### src/rtl/fetch_unit.sv
// Instruction fetch stage: owns the PC, issues one word read at a time to
// instruction memory and buffers returned words in a small prefetch FIFO.
module fetch_unit #(
    parameter logic [31:0] RESET_PC   = 32'h0000_0000,
    parameter int          FIFO_DEPTH = 4
) (
    input  logic        cpu_clk,
    input  logic        cpu_rst,
    output logic        imem_req,
    output logic [31:0] imem_addr,
    input  logic        imem_ack,
    input  logic [31:0] imem_rdata,
    output logic [31:0] cpu_instruction,
    output logic        instruction_RDY_BSY,
    output logic [31:0] fetch_pc,
    input  logic        decoder_rdy_bsy,
    input  logic        redirect_valid,
    input  logic [31:0] redirect_pc
);

    localparam int         PW      = $clog2(FIFO_DEPTH);
    localparam logic [PW:0] DEPTH_C = (PW+1)'(FIFO_DEPTH);

    localparam logic [1:0] S_IDLE = 2'd0;
    localparam logic [1:0] S_REQ  = 2'd1;
    localparam logic [1:0] S_DROP = 2'd2;

    logic [1:0]    state_q, state_d;
    logic [31:0]   pc_q, pc_d;
    logic          req_q, req_d;
    logic [31:0]   addr_q, addr_d;
    logic [PW-1:0] rd_ptr_q, rd_ptr_d;
    logic [PW-1:0] wr_ptr_q, wr_ptr_d;
    logic [PW:0]   count_q, count_d;

    logic [31:0]   fifo_pc_q    [FIFO_DEPTH];
    logic [31:0]   fifo_instr_q [FIFO_DEPTH];

    logic          head_valid;
    logic          pop;
    logic          push;
    logic [PW:0]   count_after;
    logic [31:0]   target_pc;
    logic [31:0]   pc_plus4;

    assign head_valid  = (count_q != '0);
    assign pop         = head_valid & decoder_rdy_bsy;
    assign push        = (state_q == S_REQ) & imem_ack & ~redirect_valid;
    assign count_after = count_q + {{PW{1'b0}}, push} - {{PW{1'b0}}, pop};
    assign target_pc   = redirect_pc & 32'hFFFF_FFFC;
    assign pc_plus4    = pc_q + 32'd4;

    always_comb begin
        state_d  = state_q;
        pc_d     = pc_q;
        req_d    = req_q;
        addr_d   = addr_q;
        rd_ptr_d = pop  ? rd_ptr_q + 1'b1 : rd_ptr_q;
        wr_ptr_d = push ? wr_ptr_q + 1'b1 : wr_ptr_q;
        count_d  = count_after;

        // The pop above still counts; the flush simply discards what remains.
        if (redirect_valid) begin
            count_d  = '0;
            rd_ptr_d = '0;
            wr_ptr_d = '0;
            pc_d     = target_pc;
        end

        case (state_q)
            S_IDLE: begin
                if (redirect_valid) begin
                    state_d = S_REQ;
                    req_d   = 1'b1;
                    addr_d  = target_pc;
                end else if (count_after < DEPTH_C) begin
                    state_d = S_REQ;
                    req_d   = 1'b1;
                    addr_d  = pc_q;
                end
            end
            S_REQ: begin
                if (redirect_valid) begin
                    if (imem_ack) begin
                        addr_d = target_pc;
                    end else begin
                        state_d = S_DROP;
                    end
                end else if (imem_ack) begin
                    pc_d = pc_plus4;
                    if (count_after < DEPTH_C) begin
                        addr_d = pc_plus4;
                    end else begin
                        state_d = S_IDLE;
                        req_d   = 1'b0;
                    end
                end
            end
            S_DROP: begin
                // Stale read completes here; restart at the latest target.
                if (imem_ack) begin
                    state_d = S_REQ;
                    req_d   = 1'b1;
                    addr_d  = redirect_valid ? target_pc : pc_q;
                end
            end
            default: begin
                state_d = S_IDLE;
                req_d   = 1'b0;
            end
        endcase
    end

    always_ff @(posedge cpu_clk) begin
        if (cpu_rst) begin
            state_q  <= S_IDLE;
            pc_q     <= RESET_PC;
            req_q    <= 1'b0;
            addr_q   <= RESET_PC;
            rd_ptr_q <= '0;
            wr_ptr_q <= '0;
            count_q  <= '0;
        end else begin
            state_q  <= state_d;
            pc_q     <= pc_d;
            req_q    <= req_d;
            addr_q   <= addr_d;
            rd_ptr_q <= rd_ptr_d;
            wr_ptr_q <= wr_ptr_d;
            count_q  <= count_d;
        end
    end

    always_ff @(posedge cpu_clk) begin
        if (push) begin
            fifo_pc_q[wr_ptr_q]    <= pc_q;
            fifo_instr_q[wr_ptr_q] <= imem_rdata;
        end
    end

    assign imem_req            = req_q;
    assign imem_addr           = addr_q;
    assign instruction_RDY_BSY = head_valid;
    assign cpu_instruction     = head_valid ? fifo_instr_q[rd_ptr_q] : 32'd0;
    assign fetch_pc            = head_valid ? fifo_pc_q[rd_ptr_q]    : 32'd0;

endmodule
### config.mk
export PLATFORM = asap7
export DESIGN_NAME = fetch_unit
export DESIGN_NICKNAME = d
export VERILOG_FILES = /design/src/rtl/fetch_unit.sv
export SDC_FILE = /design/constraint.sdc
export NUM_CORES = 1
export LEC_CHECK = 0
export BUFFER_PORTS_ARGS = -buffer_cell BUFx2_ASAP7_75t_R
export CAP_MARGIN = 40
export CORE_MARGIN = 1
export CORE_UTILIZATION = 40
export CORNER = BC
export CTS_CLUSTER_DIAMETER = 8
export DETAILED_ROUTE_END_ITERATION = 8
export GPL_ROUTABILITY_DRIVEN = 0
export HOLD_SLACK_MARGIN = 5.0
export PLACE_DENSITY = 0.7
export SLEW_MARGIN = 15
export SYNTH_ARGS = -nofsm -noshare
export SYNTH_HDL_FRONTEND = slang
export SYNTH_SLANG_ARGS = --single-unit
### constraint.sdc
# times in ps, capacitances in fF
create_clock -name cpu_clk -period 400 [get_ports cpu_clk]
set_input_delay 60 -clock cpu_clk [delete_from_list [all_inputs] [get_ports cpu_clk]]
set_output_delay 60 -clock cpu_clk [all_outputs]
set_load 2 [all_outputs]
==> insert_results.sql, run 1 <==
INSERT INTO impl_metrics (metric_group, metric, value, unit) VALUES
('clocking', 'tritoncts', 'built', ''),
('logic_synthesis', 'synth.lib_cells_used.distinct', '36', ''),
('placement', 'dp_cells', '2096', ''),
('worst_setup_path', 'worstPathCellList', 'BUFx24 > OA211x2 > OA21x2 > BUFx2', ''),
('drt', 'dr.first_iter.drc_count', '401', ''),
('global_route', 'pin_count_of_the_biggest_net_entering_global_routing', '66', ''),
('floorplan', 'floorplan.die.height', '26.4', 'um'),
('global_route', 'grt_pass1_vias', '15100', ''),
('logic_synthesis', 'synthArstFlopShare', '0', ''),
('sta', 'rsz_0062_raised_after_global_routing', 'false', ''),
('logic_synthesis', 'mean_cell_area_of_the_mapped_netlist', '0.127', 'um2'),
('floorplan', 'number_of_top_level_pins', '167', ''),
('clocking', 'clk_latency', '73', 'ps'),
('drt', 'routed_length_on_m4', '454', 'um'),
('clocking', 'ctsResizeCount', '0', ''),
('sta', 'timing.final.ws_setup', '41.1', 'ps'),
('hold_path', 'worstHoldStart', 'imem_rdata[11]', ''),
('worst_setup_path', 'crit_arrival', '299', 'ps'),
('sta', 'maxSlewViolCount', '0', ''),
('clocking', 'number_of_sinks_on_the_clock_net', '332', ''),
('clocking', 'post_cts_repair_timing_setup_buffer_count', '0', ''),
('worst_setup_path', 'cp.required', '340', 'ps'),
('worst_setup_path', 'timing.reg2reg.setup_slack', '70', 'ps'),
('logic_synthesis', 'ys_top_cells_by_area', 'DFFHQNx1 41%, NAND2x1 8.7%, OA211x2 8.0%, OA21x2 7.9%, AO21x1 5.2%', ''),
('clocking', 'clock_tree.root_cell', 'BUFx8', ''),
('placement', 'pre_cts_ws', '54.3', 'ps'),
('floorplan', 'placementRows', '90', ''),
('drt', 'via_per_inst', '7.50', ''),
('pwr', 'peakVddDrop', '5.27', 'mV'),
('logic_synthesis', 'synth_warnings', '1', ''),
('logic_synthesis', 'postSynthNetCount', '1954', ''),
('worst_setup_path', 'highest_cell_delay_on_the_worst_timing_path', '83', 'ps'),
('sta', 'max-slew-margin-rel', '0.634', ''),
('logic_synthesis', 'synth_seq_area_share', '0.406', ''),
('logic_synthesis', 'synth_xor_area_frac', '0.0230', ''),
('worst_setup_path', 'slowest_cp_cell', 'DFFHQNx3', ''),
('final_layout', 'diodes', '0', ''),
('logic_synthesis', 'syn-instance-count', '1884', ''),
('logic_synthesis', 'yosys_most_used_dff', 'DFFHQNx1', ''),
('sta', 'worst-slew-pin-transition', '117', 'ps'),
('drt', 'detail_route.wirelength.m2', '2150', 'um'),
('worst_setup_path', 'timing.critical_path.from_type', 'register', ''),
('drt', 'routedWlPerCell', '2.38', 'um'),
('drt', 'via_count', '16300', ''),
('job', 'cap_viol_max_count', '0', ''),
('sta', 'tns', '0', 'ps'),
('floorplan', 'die_outline_width', '26.4', 'um'),
('sta', 'finalWorstPathRequiredPeriod', '359', 'ps'),
('sta', 'finalHoldViolations', '0', ''),
('global_route', 'grt_first_pass_wirelength', '8000', 'um'),
('logic_synthesis', 'post_synth_and_or_nand_nor_area_fraction', '0.204', ''),
('pwr', 'power_density', '12800', 'nW/um2'),
('floorplan', 'die_area', '698', 'um2'),
('hold_path', 'worstHoldPathType', 'in2reg', ''),
('logic_synthesis', 'synth_compound_area_frac', '0.278', ''),
('clocking', 'ctsLongestPathBuffers', '3', ''),
('run_status', 'status', 'finished clean', ''),
('drt', 'm3_length', '2480', 'um'),
('drt', 'remaining_drc_errors', '0', ''),
('logic_synthesis', 'yosys.area.top_type_share', '0.406', ''),
('logic_synthesis', 'ys_ff_latch', '332', ''),
('sta', 'period_share', '0.897', ''),
('worst_setup_path', 'end_kind', 'output port', ''),
('global_route', 'groute.usage.overall', '0.0872', ''),
('sta', 'fin_skew', '9.50', 'ps'),
('clocking', 'cts.htree.levels', '1', ''),
('worst_setup_path', 'criticalPathCategory', 'reg2out', ''),
('final_layout', 'final_design_area_no_fill', '262', 'um2'),
('final_layout', 'flow.area_growth_from_synthesis', '9.94', '%'),
('placement', 'placement.cell_area', '248', 'um2'),
('logic_synthesis', 'post-synth-top-area-cell', 'DFFHQNx1', '');
==> state kept, by name (all words and copies together), names as in the netlist, named ones only <==
name	flops
pc_q	32
fifo_pc_q	128
imem_req	1
fifo_instr_q	128
count_q	3
imem_addr	32
wr_ptr_q	2
state_q	2
rd_ptr_q	2
==> worst paths after layout <==
path / endpoint / cells after the start
setup reg to reg: imem_addr[20]$_SDFFE_PP0P_ / 12
setup / recovery: cpu_instruction[27] / 4
hold reg to reg: imem_addr[1]$_SDFFE_PP0P_ / 1
hold / removal: fifo_instr_q[1][11]$_DFFE_PP_ / 2
==> cells by family after synthesis <==
logic type | Yosys count
simple gates | 549
fa+ha+maj | 2
compound gates | 610
flops | 332
buf+inv | 357
xor+xnor | 34
==> cell usage after synthesis (2+ instances only) <==
library cell and n:
OR5x1 4, NAND3x1 2, OR4x1 12, XOR2x2 8
AND2x2 128, AND3x1 21, AOI22x1 2, BUFx2 164
OR3x1 39, AOI21x1 62, AOI221x1 4, AO32x1 11
OA211x2 163, OR2x2 13, BUFx3 7, OA21x2 185
AOI211x1 26, DFFHQNx1 332, INVx1 184, NAND2x1 236
XNOR2x1 3, AND4x1 2, AO21x1 141, XNOR2x2 23
OAI21x1 13, NOR2x1 89
==> per-layer routing <==
| metal | vias to the layer above | GRT usage | part of all wire |
|---|---|---|---|
| M1 | 6425 | - | - |
| M2 | 8934 | 0.217 | 0.42 |
| M3 | 822 | 0.176 | 0.48 |
| M4 | 100 | 0.0194 | 0.088 |
| M5 | 0 | 0.0101 | 0.017 |
| M6 | 0 | 0 | 0 |
| M7 | - | 0 | 0 |
==> stage by stage <==
step,utilization,total power (uW),hold WS [ps]
after floorplan,-,2180,34.3
after global placement,0.418,2280,35.5
after detailed placement,0.420,2290,36.1
after CTS,0.442,3380,5.11
after global routing,0.443,3450,5.63
final,0.443,3370,8.72
==> cell type report <==
class,count,area [um2]
fill,2810,330
inverter,184,8.05
sequential,332,96.8
multi-input combinational,1195,121
tap,180,5.25
timing repair buffer,238,19.7
clock inverter,15,4.05
clock buffer,26,7.36
==> power by group <==
group | internal (uW) | leakage [uW] | switching, uW
Combinational | 371 | 0.120 | 256
Clock | 562 | 0.00917 | 555
Sequential | 1490 | 0.0516 | 139
==> timing repair <==
action,4_1_cts,5_1_grt
setup endpoints to repair,0,0
hold buffers,27,5
endpoints found under the hold margin,45,7
==> worst max-delay path, delay by kind of cell (launching register included) <==
kind	cells	cell delay (ps)
buffers and inverters	2	58
flip-flops	1	83
AO/OA/AOI/OAI	2	54
==> placed cells by master (no fill, tap or decap), types with 2 or more instances in the layout <==
cell type	synthesis	layout
AO32x1	11	11
AND3x2	0	4
AO21x1	141	141
AND3x1	21	17
XNOR2x2	23	23
CKINVDCx8	0	3
INVx5	0	2
OR3x1	39	39
OR5x1	4	4
AND2x2	128	128
XOR2x2	8	8
CKINVDCx5p33	0	2
AOI22x1	2	2
BUFx6f	1	15
BUFx8	0	3
CKINVDCx6p67	0	3
BUFx2	164	197
NAND2x1	236	236
OA21x2	185	185
AOI221x1	4	4
OR4x1	12	12
BUFx3	7	24
INVx1	184	184
BUFx16f	0	22
OA211x2	163	163
AOI211x1	26	26
AOI21x1	62	62
AND4x1	2	2
NOR2x1	89	89
OR2x2	13	13
OAI21x1	13	13
DFFHQNx1	332	331
XNOR2x1	3	3
(Power assumes the default switching activity.)
==> inputs of run 2 (changes only) <==
- REMOVE_ABC_BUFFERS: default -> 1
==> run 2 against run 1 <==
  * Sequential share of layout area shrank 0.29 points
  * Sequential power is essentially flat
  * Final area grew 0.79%
  * Critical path depth is the same
  * Total power grew 5.5%
  * Global-route usage grew 0.36 points
  * Fmax shrank 1.3%
  * Clock skew grew 0.94 ps
  * Critical path type unchanged
==> insert_results.sql, run 2 (same netlist as run 1, synthesis figures left out) <==
INSERT INTO impl_metrics (metric_group, metric, value, unit) VALUES
('drt', 'm3_length', '2570', 'um'),
('clocking', 'cts.htree.levels', '1', ''),
('run_status', 'status', 'finished clean', ''),
('clocking', 'clock_tree.root_cell', 'BUFx8', ''),
('pwr', 'power_switching', '982', 'uW'),
('pwr', 'power_frac_comb', '0.177', ''),
('floorplan', 'placementRows', '90', ''),
('floorplan', 'die_outline_width', '26.4', 'um'),
('sta', 'tns', '0', 'ps'),
('worst_setup_path', 'cp.required', '340', 'ps'),
('global_route', 'pin_count_of_the_biggest_net_entering_global_routing', '91', ''),
('final_layout', 'flow.area_growth_from_synthesis', '10.8', '%'),
('clocking', 'clk_latency', '75', 'ps'),
('pwr', 'peakVddDrop', '3.91', 'mV'),
('sta', 'rsz_0062_raised_after_global_routing', 'false', ''),
('final_layout', 'layout_common_cells', '331 x DFFHQNx1, 236 x NAND2x1, 200 x BUFx2', ''),
('pwr', 'power_density', '13400', 'nW/um2'),
('drt', 'dr.first_iter.drc_count', '330', ''),
('placement', 'io_buffer_count', '164', ''),
('pwr', 'power_report.internal_total', '2570', 'uW'),
('floorplan', 'die_area', '698', 'um2'),
('drt', 'remaining_drc_errors', '0', ''),
('sta', 'fin_skew', '10.4', 'ps'),
('worst_setup_path', 'criticalPathCategory', 'reg2out', ''),
('pwr', 'clock_power_share', '0.366', ''),
('sta', 'finalSetupViolations', '0', ''),
('drt', 'via_per_inst', '7.61', ''),
('floorplan', 'starting_density', '0.403', ''),
('clocking', 'post_cts_repair_timing_setup_buffer_count', '0', ''),
('sta', 'finalWorstPathRequiredPeriod', '364', 'ps'),
('placement', 'placement.cell_area', '248', 'um2'),
('global_route', 'grt_remaining_overflow', '0', ''),
('final_layout', 'layout_commonest_cell', 'DFFHQNx1', ''),
('drt', 'firstDrtPassIters', '4', ''),
('drt', 'ant_nets', '0', ''),
('drt', 'detail_route.wirelength.m2', '2190', 'um'),
('sta', 'maxSlewViolCount', '0', ''),
('hold_path', 'worstHoldStart', 'redirect_pc[8]', ''),
('final_layout', 'final_net_count', '2051', ''),
('job', 'cap_viol_max_count', '0', ''),
('sta', 'whs', '8.08', 'ps'),
('worst_setup_path', 'worstReg2RegStart', 'state_q[0]$_SDFFE_PP0P_', ''),
('hold_path', 'worstHoldPathType', 'in2reg', ''),
('worst_setup_path', 'end_kind', 'output port', ''),
('floorplan', 'floorplan.core_area', '592', 'um2'),
('drt', 'via_count', '16600', ''),
('drt', 'routed_length_on_m4', '511', 'um'),
('worst_setup_path', 'worstPathMaxFanout', '38', ''),
('sta', 'max-slew-margin-rel', '0.569', ''),
('floorplan', 'number_of_top_level_pins', '167', ''),
('clocking', 'cts_buffers', '25', ''),
('drt', 'routedWlPerCell', '2.47', 'um'),
('global_route', 'grt_first_pass_wirelength', '8220', 'um'),
('global_route', 'groute.usage.overall', '0.0908', ''),
('sta', 'timing.fmax', '2750', 'MHz'),
('placement', 'place_hpwl', '3450', 'um'),
('final_layout', 'post_route_cells_drive_above_1_share', '0.409', ''),
('worst_setup_path', 'crit_arrival', '304', 'ps'),
('pwr', 'seqPwrFrac', '0.457', ''),
('global_route', 'grt_pass1_vias', '15100', ''),
('final_layout', 'final_design_area_no_fill', '264', 'um2'),
('sta', 'period_share', '0.909', ''),
('floorplan', 'floorplan.die.height', '26.4', 'um'),
('pwr', 'power_switching_share', '0.276', ''),
('sta', 'worst-slew-pin-transition', '138', 'ps'),
('final_layout', 'reg.largest.list', 'fifo_instr_q x128, fifo_pc_q x128', ''),
('worst_setup_path', 'timing.critical_path.from_type', 'register', ''),
('pwr', 'static-leakage-power', '0.182', 'uW'),
('clocking', 'tritoncts', 'built', ''),
('clocking', 'number_of_sinks_on_the_clock_net', '332', ''),
('pwr', 'report.power.total', '3550', 'uW'),
('clocking', 'ctsLongestPathBuffers', '3', ''),
('sta', 'finalHoldViolations', '0', ''),
('clocking', 'worst_setup_hold_path_clk_slew', '14', 'ps'),
('final_layout', 'diodes', '0', ''),
('drt', 'wirelength', '5390', 'um');
## run 2: cell count changes in the layout (fill, tap and decap cells not counted), sizes merged
| cell | change |
|---|---|
| BUF | +10 |
## run 2: what timing repair did
item / CTS / global route
resized for setup: 0 / 0
hold endpoints to repair: 67 / 0
hold buffers: 35 / 0
## run 2: worst paths after layout
check	slack, ps	cells after the start	endpoint
worst min-delay path	8	3	imem_addr[8]$_SDFFE_PP0P_
worst max register to register	50	12	imem_addr[16]$_SDFFE_PP0P_
worst max-delay path	36	4	cpu_instruction[23]
worst min register to register	36	1	imem_addr[0]$_SDFFE_PP0P_
## run 2: metal layers
| layer | up-vias | global-route usage | share of wire |
|---|---|---|---|
| M1 | 6442 | - | - |
| M2 | 9174 | 0.222 | 0.41 |
| M3 | 860 | 0.183 | 0.48 |
| M4 | 116 | 0.0219 | 0.095 |
| M5 | 0 | 0.0133 | 0.022 |
| M6 | 0 | 0 | 0 |
| M7 | - | 0 | 0 |
## run 2: final cells by class
type,count,area [um2]
timing repair buffer,243,19.5
inverter,184,8.05
clock buffer,31,9.32
clock inverter,15,4.34
fill,2796,327
sequential,332,96.8
tap,180,5.25
multi-input combinational,1195,121
## run 2: stage by stage
stage | util | setup slack [ps] | std cells
after CTS | 0.446 | 41.8 | 2178
after global placement | 0.418 | 47.1 | 2096
after floorplan | - | -360 | 1711
after detailed placement | 0.418 | 45.0 | 2097
final | 0.447 | 36.2 | 2180
after global routing | 0.447 | 26.5 | 2180
## run 2: worst max-delay path, cell delays in order, from the launching register on
cell      delay, ps
DFFHQNx3         91
BUFx6f           39
OA211x2          34
OA21x2           17
BUFx2            16
## run 2: power groups by stage
stage	logic, uW	clock network (uW)	registers, uW
2_1_floorplan	512	0	1650
3_3_place_gp	610	0	1660
3_5_place_dp	618	0	1670
4_1_cts	629	1310	1630
5_1_grt	658	1350	1630
6_report	627	1300	1620
==> inputs of run 3 (changes only) <==
- CORE_UTILIZATION: 40 -> 54
- PLACE_DENSITY: 0.7 -> 0.87
==> run 3 against run 2 <==
  * Sequential share of layout area increased by 0.65 points
  * Largest power group unchanged
  * Final cell count shrank 0.14%
  * Critical path depth unchanged
  * Core utilization is 15 points higher
  * Clock power down 22%
  * Final area decreased by 1.7%
==> insert_results.sql, run 3 (same netlist as run 1, synthesis figures left out) <==
INSERT INTO impl_metrics (metric_group, metric, value, unit) VALUES
('worst_setup_path', 'end_kind', 'output port', ''),
('global_route', 'grt_pass1_vias', '15600', ''),
('worst_setup_path', 'slowest_cp_cell', 'DFFHQNx3', ''),
('drt', 'remaining_drc_errors', '0', ''),
('worst_setup_path', 'crit_buf_inv', '2', ''),
('sta', 'worst-slew-pin-transition', '181', 'ps'),
('sta', 'finalHoldViolations', '0', ''),
('worst_setup_path', 'cell_depth_of_the_worst_flop_to_flop_path', '12', ''),
('sta', 'max-slew-margin-rel', '0.434', ''),
('global_route', 'groute.usage.overall', '0.114', ''),
('drt', 'wirelength', '5070', 'um'),
('clocking', 'cts_buffers', '39', ''),
('final_layout', 'diodes', '0', ''),
('clocking', 'ctsLongestPathBuffers', '3', ''),
('drt', 'routedWlPerCell', '2.33', 'um'),
('pwr', 'power_density', '12600', 'nW/um2'),
('drt', 'ant_nets', '0', ''),
('clocking', 'worst_setup_hold_path_clk_slew', '13', 'ps'),
('worst_setup_path', 'timing.critical_path.from_type', 'register', ''),
('final_layout', 'flow.area_growth_from_synthesis', '8.89', '%'),
('final_layout', 'layoutNonFillerInstCount', '2177', ''),
('sta', 'fin_skew', '5.50', 'ps'),
('final_layout', 'post_route_cells_drive_above_1_share', '0.416', ''),
('sta', 'timing.fmax', '2710', 'MHz'),
('drt', 'via_count', '16700', ''),
('floorplan', 'die_outline_width', '23.0', 'um'),
('floorplan', 'placementRows', '77', ''),
('final_layout', 'layout_common_cells', '331 x DFFHQNx1, 236 x NAND2x1, 210 x BUFx2', ''),
('clocking', 'number_of_sinks_on_the_clock_net', '332', ''),
('drt', 'm3_length', '2520', 'um'),
('global_route', 'grt_first_pass_wirelength', '7910', 'um'),
('sta', 'timing.final.ws_setup', '31.4', 'ps'),
('worst_setup_path', 'worstPathMaxFanout', '42', ''),
('worst_setup_path', 'critPathTopFamily', 'flip-flops', ''),
('floorplan', 'floorplan.die.height', '23.0', 'um'),
('sta', 'rsz_0062_raised_after_global_routing', 'false', ''),
('drt', 'route.top_layer_used', 'M5', ''),
('drt', 'detail_route.wirelength.m2', '1770', 'um'),
('final_layout', 'layout_commonest_cell', 'DFFHQNx1', ''),
('final_layout', 'final_net_count', '2066', ''),
('job', 'cap_viol_max_count', '0', ''),
('worst_setup_path', 'crit_arrival', '309', 'ps'),
('global_route', 'grt_remaining_overflow', '0', ''),
('global_route', 'pin_count_of_the_biggest_net_entering_global_routing', '65', ''),
('worst_setup_path', 'criticalPathCategory', 'reg2out', ''),
('run_status', 'status', 'finished clean', ''),
('clocking', 'clock_tree.root_cell', 'BUFx4', ''),
('worst_setup_path', 'worstPathCellList', 'BUFx6f > OA211x2 > OA21x2 > BUFx2', ''),
('hold_path', 'min_delay_path_depth', '2', ''),
('clocking', 'tritoncts', 'built', ''),
('pwr', 'static-leakage-power', '0.178', 'uW'),
('drt', 'firstDrtPassIters', '4', ''),
('placement', 'io_buffer_count', '164', ''),
('hold_path', 'worstHoldPathType', 'in2reg', ''),
('pwr', 'report.power.total', '3270', 'uW'),
('sta', 'period_share', '0.922', ''),
('final_layout', 'reg.largest.list', 'fifo_instr_q x128, fifo_pc_q x128', ''),
('worst_setup_path', 'highest_cell_delay_on_the_worst_timing_path', '95', 'ps'),
('worst_setup_path', 'total_number_of_cells_along_the_worst_setup_path', '4', ''),
('clocking', 'post_cts_repair_timing_setup_buffer_count', '0', ''),
('floorplan', 'floorplan.core_area', '436', 'um2'),
('pwr', 'peakVddDrop', '5.08', 'mV'),
('drt', 'via_per_inst', '7.69', ''),
('drt', 'dr.first_iter.drc_count', '463', ''),
('floorplan', 'die_area', '530', 'um2'),
('worst_setup_path', 'cp.required', '340', 'ps'),
('placement', 'pre_cts_ws', '35.7', 'ps'),
('clocking', 'cts.htree.levels', '2', ''),
('floorplan', 'starting_density', '0.548', ''),
('sta', 'maxSlewViolCount', '0', ''),
('sta', 'finalSetupViolations', '0', ''),
('final_layout', 'n_fill_cell', '2080', ''),
('floorplan', 'number_of_top_level_pins', '167', ''),
('drt', 'routed_length_on_m4', '669', 'um'),
('placement', 'place_hpwl', '3320', 'um'),
('sta', 'finalWorstPathRequiredPeriod', '369', 'ps'),
('clocking', 'clk_latency', '75', 'ps'),
('placement', 'dp_cells', '2073', '');
## run 3: changes by cell type in the layout (fill, tap and decap cells not counted), moves of 5 or more
cell     before  now
BUFx2       200  210
BUFx4f        1   14
BUFx8         3   34
BUFx4         0    5
BUFx6f        9   14
BUFx16f      24    2
## run 3: area by class of cell
cell class / count / area, um2 / share of cell area
clock buffer: 64 / 9.05 / 0.0349
clock inverter: 4 / 0.569 / 0.00219
inverter: 184 / 8.05 / 0.0310
multi-input combinational: 1195 / 121 / 0.466
sequential: 332 / 96.8 / 0.373
tap: 154 / 4.49 / 0.0173
timing repair buffer: 244 / 19.7 / 0.0759
## run 3: report_power, final
part	total [uW]	switching, uW	leakage [uW]	internal [uW]
registers	1630	138	0.0516	1490
logic	631	258	0.119	373
clock network	1010	462	0.00770	551
## run 3: per-stage QoR
step           area, um2  hold slack, ps  utilization  setup TNS [ps]
6_report             260            9.87        0.596               0
5_1_grt              260            5.89        0.596               0
4_1_cts              260            8.69        0.596               0
3_5_place_dp         248            36.2        0.568               0
3_3_place_gp         247            35.3        0.567               0
2_1_floorplan        226            34.3            -          -47776
## run 3: final timing paths
path,startpoint,to,slack (ps)
worst max-delay path,register,cpu_instruction[0],31
worst min-delay path,cpu_rst,imem_addr[13]$_SDFFE_PP0P_,10
worst max register to register,state_q[0]$_SDFFE_PP0P_,imem_addr[29]$_SDFFE_PP0P_,47
worst min register to register,imem_addr[1]$_SDFFE_PP0P_,imem_addr[1]$_SDFFE_PP0P_,37
## run 3: routing by layer
layer / up-vias / track usage
M6: 0 / 0
M1: 6482 / -
M3: 1128 / 0.239
M2: 8997 / 0.260
M5: 0 / 0.0175
M4: 133 / 0.0361
M7: - / 0
## run 3: worst reg2reg max path, stage by stage (launching register included)
cell and delay (ps):
DFFHQNx1 39, INVx1 25, AND4x1 35, XOR2x2 30, NOR2x1 11, FAx1 22, XNOR2x2 30, XNOR2x2 22
AND2x2 20, AOI21x1 17, BUFx3 31, OA211x2 44, AOI221x1 12
## run 3: timing repair
| item | in CTS | in global routing |
|---|---|---|
| hold buffers | 36 | 0 |
| hold endpoints to repair | 68 | 0 |
| resized for setup | 0 | 0 |
